`config.mk`:
```
export PLATFORM = asap7
export DESIGN_NAME = interp_phase_commutator
export DESIGN_NICKNAME = d
export VERILOG_FILES = /design/src/rtl/interp_phase_commutator_pkg.sv /design/src/rtl/interp_phase_commutator_round_sat.sv /design/src/rtl/interp_phase_commutator.sv
export SDC_FILE = /design/constraint.sdc
export NUM_CORES = 1
export LEC_CHECK = 0
export BUFFER_PORTS_ARGS = -buffer_cell BUFx3_ASAP7_75t_R
export CORE_MARGIN = 2
export CORE_UTILIZATION = 30
export CORNER = BC
export CTS_BUF_LIST = BUFx16f_ASAP7_75t_R
export DETAILED_ROUTE_END_ITERATION = 12
export GPL_TIMING_DRIVEN = 0
export MAX_ROUTING_LAYER = M5
export PLACE_DENSITY = 0.51
export SLEW_MARGIN = 15
export SYNTH_ARGS = -nofsm -noshare
export SYNTH_HDL_FRONTEND = slang
export SYNTH_SLANG_ARGS = --single-unit
```
`constraint.sdc`:
```
# times in ps, capacitances in fF
create_clock -name clk -period 370 [get_ports clk]
set_input_delay 18.5 -clock clk [delete_from_list [all_inputs] [get_ports clk]]
set_output_delay 18.5 -clock clk [all_outputs]
set_load 0.5 [all_outputs]
```
`src/rtl/interp_phase_commutator_pkg.sv`:
```
// Shared defaults and types for the polyphase output commutator.
//   NUM_PH_D : polyphase branches (interpolation factor)
//   IN_W_D   : signed width of each branch output
//   OUT_W_D  : signed width of the serialized DAC-path sample
//   SHIFT_D  : gain-normalization right shift applied after rounding
//   state_t  : commutator FSM states
package interp_phase_commutator_pkg;

  localparam int unsigned NUM_PH_D = 8;
  localparam int unsigned IN_W_D   = 20;
  localparam int unsigned OUT_W_D  = 10;
  localparam int unsigned SHIFT_D  = 9;

  typedef enum logic {
    IDLE = 1'b0,
    RUN  = 1'b1
  } state_t;

endpackage

```
`src/rtl/interp_phase_commutator_round_sat.sv`:
```
// interp_round_sat: combinational round-half-up, arithmetic right shift and
// saturation of one branch sample to the output width.
//   x    : signed IN_W input sample
//   y    : signed OUT_W rounded/shifted/clipped result
//   clip : high when the shifted value fell outside the OUT_W range
module interp_round_sat #(
  parameter int unsigned IN_W  = 20,
  parameter int unsigned OUT_W = 10,
  parameter int unsigned SHIFT = 9
) (
  input  logic signed [IN_W-1:0]  x,
  output logic signed [OUT_W-1:0] y,
  output logic                    clip
);

  localparam logic signed [IN_W:0] RND  = (IN_W+1)'(2**(SHIFT-1));
  localparam logic signed [IN_W:0] MAXV = (IN_W+1)'(2**(OUT_W-1)-1);
  localparam logic signed [IN_W:0] MINV = ~MAXV;

  logic signed [IN_W:0] w_r;
  logic signed [IN_W:0] w_s;

  always_comb begin
    // one guard bit keeps x + half-LSB from overflowing
    w_r  = {x[IN_W-1], x} + RND;
    w_s  = w_r >>> SHIFT;
    clip = 1'b0;
    y    = w_s[OUT_W-1:0];
    if (w_s > MAXV) begin
      y    = MAXV[OUT_W-1:0];
      clip = 1'b1;
    end else if (w_s < MINV) begin
      y    = MINV[OUT_W-1:0];
      clip = 1'b1;
    end
  end

endmodule

```
`src/rtl/interp_phase_commutator.sv`:
```
// interp_phase_commutator: accepts one frame of NUM_PH parallel polyphase
// branch outputs and serializes it, phase 0 first, into rounded/saturated
// high-rate samples. Active buffer A is serialized while pending buffer P
// holds the next frame, so back-to-back frames stream without bubbles.
//   clk, rst   : clock, synchronous active-high reset
//   in_phases  : packed branches, phase k at [k*IN_W +: IN_W]
//   in_valid   : frame valid;  in_ready : frame accepted when both high
//   out_data   : serialized sample; out_valid/out_ready : sample handshake
//   out_first  : marks the phase-0 sample of each frame
//   sat_flag   : sticky clip indicator; sat_clr clears it (clip wins)
module interp_phase_commutator
  import interp_phase_commutator_pkg::*;
#(
  parameter int unsigned NUM_PH = NUM_PH_D,
  parameter int unsigned IN_W   = IN_W_D,
  parameter int unsigned OUT_W  = OUT_W_D,
  parameter int unsigned SHIFT  = SHIFT_D
) (
  input  logic                   clk,
  input  logic                   rst,
  input  logic [NUM_PH*IN_W-1:0] in_phases,
  input  logic                   in_valid,
  output logic                   in_ready,
  output logic [OUT_W-1:0]       out_data,
  output logic                   out_valid,
  input  logic                   out_ready,
  output logic                   out_first,
  output logic                   sat_flag,
  input  logic                   sat_clr
);

  localparam int unsigned IDX_W = (NUM_PH > 1) ? $clog2(NUM_PH) : 1;
  localparam logic [IDX_W-1:0] LAST = IDX_W'(NUM_PH-1);

  state_t                 r_state, w_state_nxt;
  logic [NUM_PH*IN_W-1:0] r_a, r_p;
  logic                   r_p_full;
  logic [IDX_W-1:0]       r_idx, w_idx_nxt;
  logic [OUT_W-1:0]       r_out_data;
  logic                   r_out_valid, r_out_first, r_sat;

  logic                   w_accept, w_can_adv, w_last;
  logic                   w_emit, w_bypass, w_load_a, w_load_p, w_move_p;
  logic [IN_W-1:0]        w_sel;
  logic [OUT_W-1:0]       w_y;
  logic                   w_clip;

  assign in_ready  = !r_p_full && !rst;
  assign w_accept  = in_valid && in_ready;
  assign w_can_adv = !r_out_valid || out_ready;
  assign w_last    = (r_idx == LAST);

  // state register
  always_ff @(posedge clk) begin
    if (rst) r_state <= IDLE;
    else     r_state <= w_state_nxt;
  end

  // next-state logic
  always_comb begin
    w_state_nxt = r_state;
    unique case (r_state)
      IDLE: if (w_accept) w_state_nxt = RUN;
      RUN:  if (w_can_adv && w_last && !r_p_full && !w_accept) w_state_nxt = IDLE;
    endcase
  end

  // control outputs
  always_comb begin
    w_emit    = 1'b0;
    w_bypass  = 1'b0;
    w_load_a  = 1'b0;
    w_load_p  = 1'b0;
    w_move_p  = 1'b0;
    w_idx_nxt = r_idx;
    unique case (r_state)
      IDLE: begin
        if (w_accept) begin
          w_load_a = 1'b1;
          // phase 0 goes straight from the input to the output register so
          // an idle accept produces a sample on the next cycle
          if (w_can_adv) begin
            w_emit    = 1'b1;
            w_bypass  = 1'b1;
            w_idx_nxt = IDX_W'(1);
          end else begin
            w_idx_nxt = '0;
          end
        end
      end
      RUN: begin
        if (w_can_adv) begin
          w_emit = 1'b1;
          if (w_last) begin
            w_idx_nxt = '0;
            if (r_p_full)      w_move_p = 1'b1;
            else if (w_accept) w_load_a = 1'b1;
          end else begin
            w_idx_nxt = r_idx + IDX_W'(1);
          end
        end
        // accepting while A is still busy parks the frame in P
        if (w_accept && !(w_can_adv && w_last)) w_load_p = 1'b1;
      end
    endcase
  end

  assign w_sel = w_bypass ? in_phases[IN_W-1:0] : r_a[r_idx*IN_W +: IN_W];

  interp_round_sat #(
    .IN_W  (IN_W),
    .OUT_W (OUT_W),
    .SHIFT (SHIFT)
  ) u_round_sat (
    .x    (w_sel),
    .y    (w_y),
    .clip (w_clip)
  );

  always_ff @(posedge clk) begin
    if (rst) begin
      r_a         <= '0;
      r_p         <= '0;
      r_p_full    <= 1'b0;
      r_idx       <= '0;
      r_out_data  <= '0;
      r_out_valid <= 1'b0;
      r_out_first <= 1'b0;
      r_sat       <= 1'b0;
    end else begin
      if (w_load_a)      r_a <= in_phases;
      else if (w_move_p) r_a <= r_p;

      if (w_load_p) begin
        r_p      <= in_phases;
        r_p_full <= 1'b1;
      end else if (w_move_p) begin
        r_p_full <= 1'b0;
      end

      r_idx <= w_idx_nxt;

      if (w_emit) begin
        r_out_data  <= w_y;
        r_out_valid <= 1'b1;
        r_out_first <= w_bypass || (r_idx == '0);
      end else if (out_ready) begin
        r_out_valid <= 1'b0;
        r_out_first <= 1'b0;
      end

      if (w_emit && w_clip) r_sat <= 1'b1;
      else if (sat_clr)     r_sat <= 1'b0;
    end
  end

  assign out_data  = r_out_data;
  assign out_valid = r_out_valid;
  assign out_first = r_out_first;
  assign sat_flag  = r_sat;

endmodule

```
==> results list, run 1 <==
- Clock share of power: 33.6%
* Final net count: 1701
- The worst-case IR drop observed on VDD is between 4000 and 5000 µV.
* Worst Hold Margin: approximately 0.84 ps
* Die extent in x: between 20 and 30 µm
- In this run the power density over the cells is around 11000 nW/µm².
* Ratio of cells with drive above 1 in the final layout: 55.1%
- For the pin with the worst max-slew slack, the measured transition is roughly 60 ps.
- Post-DP Area: ~180 µm²
- Initial cell density of the core: 30.6%
* Total congestion overflow after global routing: 0
- Busiest layer in global routing: M2
- Switching power: roughly 600 µW
- After detailed routing, the average wire length per cell comes to between 2 and 3 µm.
* Number of inserted diodes: 0
- Counting I/O delays and the setup requirement, the final critical path takes slightly above 300 ps.
* Portion of synthesized cell area occupied by the leading cell type: 37.5%
- Distinct cell type count after synthesis: 38
- Detailed-route wire length: 4.92 mm
* Post-synth net total: ~1400
- Post-synthesis cell type with the largest combined area: DFFHQNx1
* Slew HR: 81.3%
* Area occupied by registers: ~61 µm²
- The number of global-route vias before repair was 11500.
* Boundary Pins: approximately 180
* Class of the most critical hold timing path: input port to flip-flop
- Yosys warnings: 1
- Setup Crit Path Kind: flip-flop to flip-flop
* Depth of the most critical reg-to-reg path: 11
- Of the available clock period, the critical path in the final layout requires between 80% and 90%.
- Clock-pin slew of the registers on the worst-case setup and hold paths: ~18 ps
- Via count: around 12000
- Global routing consumed, on the M4 layer, around 2.2% of the routing resources.
- M2 capacity usage during global routing: 18.7%
- Flip-flop and latch count after synthesis: between 200 and 250
* Combinational share of power: between 20% and 30%
- Total global routing track utilization: approximately a tenth
* H-tree levels: 1
- Of all flip-flops after synthesis, the portion carrying an async set or reset was 0%.
* Number of buffer cells added on primary ports: approximately 110
* Area of the die: 747 µm²
- The count of cells in the finished layout, fillers not included, comes to ~1700.
* RD Place Congestion: 0.666
- Fraction of the yosys area taken by sequential cells: a little under two fifths
- Along the worst path, the maximum fanout reaches 10.
* Clock latency reported for the late side of the worst-skew pair: a little under 60 ps
- Critical path required time: approximately 410 ps
- Total of max-cap violations: 0
* First-pass iteration count of the detailed router: 4
* Arrival time worst endpoint: 354 ps
- Unrepaired setup endpoints after global routing: no
- Setup slack closes at 60.4 ps.
- DR iter-0 viols: between 200 and 300
- Number of sinks driven by the clock tree: 210
- TritonCTS built the clock tree.
- Switching share of total power: around 28%
* Top cells by area, synth: DFFHQNx1 38%, AND2x2 11%, AOI211x1 10%, OA211x2 9.6%, NAND2x1 8.4%
* Count of cells resized by post-cts repair: 0
- Relative to the synthesized area, the layout overhead comes to 21.5%.
* Area of the placeable core: approximately 530 µm²
* TritonCTS buffer count: 14
- The average instance in the mapped netlist occupies around 0.14 µm².
* Antenna viol nets, final: 0
- The wire-length estimate of the detail-placed layout is about 3.7 mm.
- Counting instances, the worst hold path has a depth of 4.
- Setup Skew: slightly above 7 ps
- Number of placed instances with taps included: roughly 1500
- The clock passes through at most 3 buffers.
- Leakage power: ~130 nW
* Chip Height: between 20 and 30 µm
* Number of endpoints with negative hold slack in the final report: 0
- STA classifies the critical path endpoint as a flip-flop.
- Total DRC errors in the routed layout: 0
* Most instantiated library cell after synthesis: DFFHQNx1
- Predominant post-synthesis flop cell: DFFHQNx1
- Cell area after synthesis: around 160 µm²
- Dividing the detail-routed via count by the number of cells gives slightly above 7.
* CTS root buffer: BUFx16f
- Share of total power in sequential cells: 44.3%
- Summing all multi-input logic gate instances after layout gives ~90 µm².
* Count of fill cells added during filler insertion: 2665
- Number of buffers inserted to repair setup after CTS: 0
* Total of endpoints with negative setup slack in the final report: 0
- Highest clock rate: around 3200 MHz
- STA classifies the critical path startpoint as a flip-flop.
- Number of max-slew violations in the final report: 0
- Entering global routing, the biggest net connects 24 pins.
- In this run the core area contains 85 standard-cell rows.
* Worst slack after detailed placement: between 60 and 70 ps
- Global routing consumed, on the M3 layer, roughly 15% of the routing resources.
- Number of cells produced by synthesis: 1206
- Pint: 1.54 mW
- The first global-routing pass estimated ~7.1 mm of wire.
- Status: finished, final reports clean
- After clock tree synthesis, the flow added hold-fix buffers numbering ~200.
- After routing the design area is ~200 µm².
* Most frequent cells after synthesis: 210 x DFFHQNx1, 204 x AND2x2, 156 x NAND2x1, 134 x OA211x2, 107 x AO21x1
* Setup total negative slack: 0 ps
-- power groups by stage --
stage,Clock [mW],Combinational (mW),Sequential (mW)
6_report,0.721,0.474,0.950
5_1_grt,0.751,0.496,0.951
4_1_cts,0.728,0.476,0.951
3_5_place_dp,0,0.427,0.978
3_3_place_gp,0,0.426,0.978
2_1_floorplan,0,0.330,0.971
-- cells by family after synthesis --
group / count (synthesis) / synth area share, %
AOI/OAI and AO/OA: 396 / 31.4
xor gates and xnor gates: 3 / 0.295
adders and majority gates: 4 / 0.321
buffers and inverters: 167 / 7.15
DFF: 210 / 37.5
and+or+nand+nor: 426 / 23.4
-- layer usage --
layer  share of wire (%)  routed length, µm  up-vias
M5                   3.3                164        0
M3                    46               2270      534
M7                     0                  0        -
M6                     0                  0        0
M2                    43               2130     6954
M1                     -                  -     4849
M4                   7.2                356      101
-- worst max-delay path, stage by stage, from the launching register on --
cell      delay [ps]
DFFHQNx1          37
BUFx4f            18
BUFx3             20
BUFx2             27
OR3x1             26
OR4x1             45
BUFx2             34
BUFx2             29
AND2x2            19
AOI211x1          10
AO21x1            14
AND2x2            14
-- path summary, 6_finish.rpt --
path	start	endpoint	slack [ps]
setup / recovery	r_idx[0]	r_a[117]	60
hold / removal	in_phases[16]	r_a[16]	0.8
setup reg to reg	r_idx[0]	r_a[117]	60
hold reg to reg	out_data[8]	out_data[8]	46
-- placed cells by master, fill, tap and decap left out, types with 2 or more instances in the layout --
cell type	count
BUFx2	287
DFFHQNx1	210
AND2x2	204
NAND2x1	156
OA211x2	134
BUFx3	129
AO21x1	107
AOI211x1	97
INVx1	53
OR3x1	19
OR2x2	14
BUFx16f	14
OA31x2	11
AO31x2	10
NOR2x1	9
OA21x2	8
OAI21x1	8
AOI21x1	8
BUFx4f	7
AND3x1	7
AO33x2	6
INVx2	5
BUFx6f	4
AND4x1	4
NAND3x1	4
MAJx2	4
AO22x1	3
AO32x1	3
OR4x1	2
NOR3x1	2
XNOR2x2	2
INVx5	2
-- cell type report --
cell class / instances / area share, %
plain buffers: 114 / 4.70
clock buffers: 14 / 2.26
clock inverters: 10 / 0.559
inverters: 53 / 1.18
multi-input cells: 829 / 45.6
flip-flops and latches: 210 / 30.9
well taps: 170 / 2.50
repair buffers: 314 / 12.4
-- sequential cells by signal (all words and copies together) (netlist names) --
register and cells:
r_state 1, out_data 10, r_p 96, r_idx 3
r_p_full 1, sat_flag 1, r_a 96, out_first 1
out_valid 1
-- metrics by stage --
step / util, % / total power [mW]
floorplan: - / 1.30
global placement: 33.3 / 1.40
finish: 37.1 / 2.14
CTS: 37.1 / 2.15
global route: 37.1 / 2.20
detailed placement: 33.3 / 1.40
Note: power is estimated with default switching activity, not from simulation.
==> run 2: changes to the inputs <==
ABC_AREA = 1   (was default)
PLACE_DENSITY = 0.53   (was 0.51)
clock period = 273 ps   (was 370 ps; I/O delays follow)
==> results list, run 2 <==
- The commonest cells after synthesis are 242 x INVx1, 237 x AO21x1, 210 x DFFHQNx1, 194 x OA211x2, 150 x NAND2x1.
* Yosys warnings: 1
* CP max FO: 10
* Final critical-path share of the clock period: about 99%
- Summed over all nets, the half-perimeter wirelength after detailed placement is 3.60 mm.
* Status: finished, final reports clean
- Min Tclk post-route: approximately 270 ps
* Mean Syn Cell Area: between 0.1 and 0.15 µm²
* Count of standard-cell rows: 84
- Tightest Pin Transition: roughly 55 ps
- After the last flow step, the layout net total stands at roughly 1900.
- Routability-driven placement finished with a final weighted congestion of between 0.6 and 0.7.
- During placement, the flow inserted port buffers numbering approximately 110.
- Entering global routing, the biggest net connects 24 pins.
- Total congestion overflow after global routing: 0
- Fraction of the yosys area taken by sequential cells: roughly two fifths
- First-pass iteration count of the detailed router: 4
- The number of global-route vias before repair came to 12000.
* Number of endpoints with negative hold slack in the final report: 0
* CTS root buffer: BUFx16f
* Number of sinks driven by the clock tree: 210
- Detailed-route wire length: just under 5 mm
- The synthesized design contains 210 register bits.
* Startpoint class of the critical path: flip-flop
- Hold is met by roughly 2.5 ps.
* Total DRC errors in the routed layout: 0
- Class of the most critical hold timing path: input port to flip-flop
- Antenna viol nets, final: 0
* CP endpoint kind: flip-flop
* Chip Height: ~27 µm
- Leading cell types in the layout, fill and taps excluded: 312 x BUFx2, 242 x INVx1, 237 x AO21x1
- Total of max-cap violations: 0
* Boundary Pins: ~180
- TritonCTS built the clock tree.
* Post-synth net total: approximately 1500
- Die extent in x: about 27 µm
- The first global-routing pass estimated 7.05 mm of wire.
* DR iter-0 viols: 296
- The die covers between 700 and 800 µm².
* Via density per instance: approximately 6.9
* Number of max-slew violations in the final report: 0
* Number of cells produced by synthesis: ~1300
* Routed wire per std cell: roughly 2.6 µm
- At the later pin of the worst-skew pair, clock insertion delay measures about 55 ps.
- Commonest non-fill, non-tap cell in the layout: BUFx2
- The clock passes through at most 3 buffers.
- Highest clock rate: ~3700 MHz
* Peak supply drop: slightly above 5000 µV
- The worst setup path is of the flip-flop to flip-flop kind.
- Ranked by total cell area, the synthesized netlist is headed by DFFHQNx1 39%, OA211x2 14%, AO21x1 13%, NAND2x1 8.3%, INVx1 6.7%.
* Slew HR: just over 80%
* Ratio of cells with drive above 1 in the final layout: a little over two fifths
* Area growth from synthesis to final layout: 26.5%
- Number of inserted diodes: 0
* Unrepaired setup endpoints after global routing: yes
* Portion of synthesized cell area occupied by the leading cell type: ~39%
- Area of the placeable core: between 500 and 600 µm²
- Across all layers, the routed design uses roughly 13000 vias.
* H-tree levels: 1
- At the worst endpoint, the required time is 314 ps.
- Setup slack closes at approximately 4 ps.
* Most instantiated library cell after synthesis: INVx1
* Total global routing track utilization: 10.0%
* Leakage power: 128 nW
- After synthesis the cells add up to 158 µm².
- Arrival time worst endpoint: 310 ps
- Predominant post-synthesis flop cell: DFFHQNx1
- Setup Skew: ~5.7 ps
- The largest total area in the synthesized netlist belongs to DFFHQNx1.
* Initial cell density of the core: between 30% and 40%
- After synthesis, the share of flip-flops with an asynchronous set or reset is 0%.
- Setup violations remaining at the end of the flow were counted as 0.
* Total power density per cell area: 15500 nW/µm²
- Worst slack after detailed placement: -12.8 ps
* Clock-pin slew of the registers on the worst-case setup and hold paths: about 15 ps
* TritonCTS buffer count: 14
- Counting distinct cell types in the post-synthesis netlist gives 31.
-- run 2: cell count changes after synthesis, moves of 8 or more --
cell	change
OA211x2	+60
OA31x2	-11
OAI21x1	+34
OR2x2	-12
BUFx2	+8
AO21x1	+130
AND2x2	-188
AOI21x1	+43
NOR2x1	+23
AOI211x1	-93
AO31x2	-10
OR3x1	-19
INVx1	+191
-- run 2: power breakdown --
group	switching [mW]	internal, mW
Clock	0.474	0.551
Sequential	0.0456	1.26
Combinational	0.353	0.410
Total	0.872	2.22
-- run 2: critical path, cell delays in order, from the launching register on --
cell,delay (ps)
DFFHQNx2,53
INVx3,15
BUFx6f,18
BUFx6f,18
AO21x1,14
AO21x1,16
AND3x1,21
NOR2x1,7
AO22x2,29
AOI21x1,16
BUFx3,21
OAI21x1,11
AOI21x1,8
-- run 2: cell families (layout without fill, tap and decap cells) --
family                 count (synthesis)  count (layout)  share of synthesized area, %
flip-flops                           210             210                          38.7
XOR/XNOR                               6               6                         0.609
AO/OA/AOI/OAI                        542             542                          35.7
buffers and inverters                355             749                          12.3
AND/OR/NAND/NOR                      217             218                          12.7
-- run 2: final timing paths --
kind / slack (ps) / from / depth (start not counted) / endpoint
max: 4 / r_idx[0] / 12 / out_data[3]
min: 3 / in_phases[36] / 4 / r_p[36]
max reg2reg: 4 / r_idx[0] / 12 / out_data[3]
min reg2reg: 49 / out_data[8] / 3 / out_data[8]
-- run 2: final cells by class --
cell class / instances / area (µm²)
clock inverter: 8 / 0.816
multi-input combinational: 766 / 78.4
inverter: 246 / 11.0
buffer: 109 / 9.56
timing repair buffer: 370 / 29.1
fill: 2675 / 319
sequential: 210 / 61.3
clock buffer: 16 / 5.13
tap: 168 / 4.90
-- run 2: per-layer routing --
layer	wire [µm]	vias to the layer above	part of all wire (%)	global-route usage, %
M2	2020	7103	42	18.1
M5	119	0	2.5	1.24
M3	2300	640	47	15.6
M7	0	-	0	-
M1	-	5171	-	-
M6	0	0	0	-
M4	421	77	8.7	2.24
-- run 2: what timing repair did --
item,4_1_cts,5_1_grt
resized for setup,14,50
gates cloned,1,4
endpoints found under the hold margin,206,0
pin swaps,3,33
endpoints found under the setup margin,51,77
hold buffers,234,0
setup buffers,1,18
-- run 2: per-stage QoR --
step	setup TNS, ps	area [µm²]	power, mW	util, %	instances
3_3_place_gp	-360	173	1.98	33.3	1611
6_report	0	200	3.09	38.5	1893
5_1_grt	-6.16	200	3.17	38.5	1893
3_5_place_dp	-364	173	1.99	33.3	1611
2_1_floorplan	0	158	1.85	-	1330
4_1_cts	0	197	3.07	37.9	1871
==> run 3: changes to the inputs <==
ABC_AREA = default   (was 1)
==> results list, run 3 (synthesized netlist as in run 1, its figures left out) <==
* Total DRC errors in the routed layout: 0
- Setup total negative slack: 0 ps
- CP endpoint kind: flip-flop
- Pin count of the biggest net entering global routing: 23
* RD Place Congestion: 0.700
* Total of max-cap violations: 0
- The startpoint identified for the worst register-to-register timing path is r_idx[0].
- Ratio of cells with drive above 1 in the final layout: 58.5%
* Via density per instance: approximately 7
- The worst hold path belongs to the class input port to flip-flop.
- Count of standard-cell rows: 85
- The flow ran to the end, and the final reports show no timing, DRC or antenna violations.
- HPWL after detailed placement: 3.70 mm
- Tightest Pin Transition: roughly 59 ps
- DR iter-0 viols: 193
- CTS built an H-tree with a depth of 1.
- Once detail routing completed, the nets flagged for antenna violations numbered 0.
- Counting cells, the worst reg-to-reg path comes to 11.
- The library cell used most frequently in the layout, excluding fill and tap cells, is BUFx2.
* Area of the placeable core: 534 µm²
* Number of buffer cells added on primary ports: ~110
- Chip Height: 27.3 µm
* Worst Min Path Start: out_ready
* Longest Clk Path Bufs: 3
- Clock latency reported for the late side of the worst-skew pair: 58 ps
* Min Tclk post-route: between 200 and 300 ps
* Die extent in x: 27.3 µm
- Buffers inserted during clock tree synthesis total 14.
- Final net count: between 1500 and 2000
* Worst slack after detailed placement: -35.0 ps
- Total congestion overflow after global routing: 0
- Slack of the worst reg-to-reg path: 2 ps
- Boundary Pins: around 180
- The worst hold path passes through 5 cells.
* Clock tree from TritonCTS: done
* Leading cell types in the layout, fill and taps excluded: 334 x BUFx2, 209 x DFFHQNx1, 203 x AND2x2
- Number of inserted diodes: 0
- For the final database, setup skew stands at ~7.3 ps.
- Dividing the detail-routed wire length by the instance count gives ~2.7 µm.
* Initial cell density of the core: ~31%
* Critical register-to-register path endpoint: out_data[2]
- From synthesis to final layout, the design area changed by 29.1%.
- Number of sinks driven by the clock tree: 210
- Setup slack on the critical path of the routed design comes to around 2.0 ps.
- The critical path is of the flip-flop to flip-flop type.
- The first TritonRoute pass finished after 4 iterations.
- Unrepaired setup endpoints after global routing: yes
- Total global routing track utilization: 10.2%
* Final critical-path share of the clock period: around 100%
- Global-route wire length before repair: between 7 and 8 mm
- The worst-case IR drop observed on VDD is around 5700 µV.
- Data arrives at the worst endpoint at around 320 ps.
- The max-slew violation count was 0.
* Total of endpoints with negative setup slack in the final report: 0
* Worst-case hold path end point: out_first
- Detailed routing inserted a total of 13100 vias.
- The number of global-route vias before repair was between 10000 and 15000.
* Clock-pin slew of the registers on the worst-case setup and hold paths: about 14 ps
* Slew HR: about four fifths
- Detailed-route wire length: between 4 and 5 mm
- Static timing analysis puts the maximum clock frequency at approximately 3700 MHz.
- Summed over all cells, the static leakage comes to 143 nW.
* Total power density per cell area: between 10000 and 15000 nW/µm²
- Number of endpoints with negative hold slack in the final report: 0
- Along the worst path, the maximum fanout reaches 10.
- Data on the critical path is required at its endpoint by approximately 330 ps.
* Area of the die: between 700 and 800 µm²
- Startpoint class of the critical path: flip-flop
- The cell sitting at the root of the clock tree is a BUFx16f.
-- run 3: worst max path at each step --
stage / start / end / slack, ps / depth (start not counted)
floorplan: out_valid / out_data[0] / -0.9 / 11
global placement: r_idx[0] / r_a[148] / -37 / 11
detailed placement: r_idx[1] / r_a[129] / -35 / 11
CTS: r_idx[0] / r_a[117] / -5 / 11
global route: r_idx[0] / out_data[2] / -0.2 / 11
finish: r_idx[0] / out_data[2] / 2 / 11
-- run 3: power by group --
part | internal, mW | total [mW] | switching (mW)
Sequential | 1.24 | 1.29 | 0.0428
Clock | 0.493 | 0.967 | 0.475
Combinational | 0.410 | 0.719 | 0.309
Total | 2.15 | 2.97 | 0.827
-- run 3: layer usage --
layer | share of wire [%] | up-vias | track usage, % | wire (µm)
M2 | 43 | 7280 | 18.8 | 2150
M4 | 7.2 | 94 | 1.89 | 361
M6 | 0 | 0 | - | 0
M5 | 3.6 | 0 | 1.85 | 182
M7 | 0 | - | - | 0
M3 | 46 | 603 | 15.4 | 2310
M1 | - | 5084 | - | -
-- run 3: layout make-up --
cell class | instances | area (µm²)
multi-input cells | 829 | 90.6
flip-flops and latches | 210 | 61.3
clock buffers | 14 | 4.49
clock inverters | 9 | 1.40
plain buffers | 111 | 11.2
well taps | 170 | 4.96
repair buffers | 435 | 34.4
fillers | 2688 | 323
inverters | 53 | 2.42
-- run 3: timing repair --
item | in CTS | in global routing
gates cloned | 2 | 5
pin swaps | 10 | 17
setup buffers | 18 | 16
endpoints found under the hold margin | 201 | 0
resized for setup | 64 | 40
setup endpoints to repair | 196 | 193
hold buffers | 281 | 0
-- run 3: worst max-delay path, stage by stage, from the launching register on --
cell      delay, ps
DFFHQNx1         39
BUFx6f           20
BUFx6f           19
NAND2x1           7
OA211x2          26
OR3x1            22
AO31x2           20
AND3x4           24
AO31x2           23
BUFx6f           18
MAJx2            19
OA211x2          21
-- run 3: through the flow --
stage	power (mW)	hold slack [ps]	instances	area, µm²	utilization [%]
2_1_floorplan	1.76	21.1	1206	163	-
5_1_grt	3.05	0.688	1831	211	39.5
3_5_place_dp	1.90	26.3	1489	178	33.4
6_report	2.97	2.68	1831	211	39.5
3_3_place_gp	1.90	26.3	1489	178	33.4
4_1_cts	2.95	0.0531	1813	208	38.9
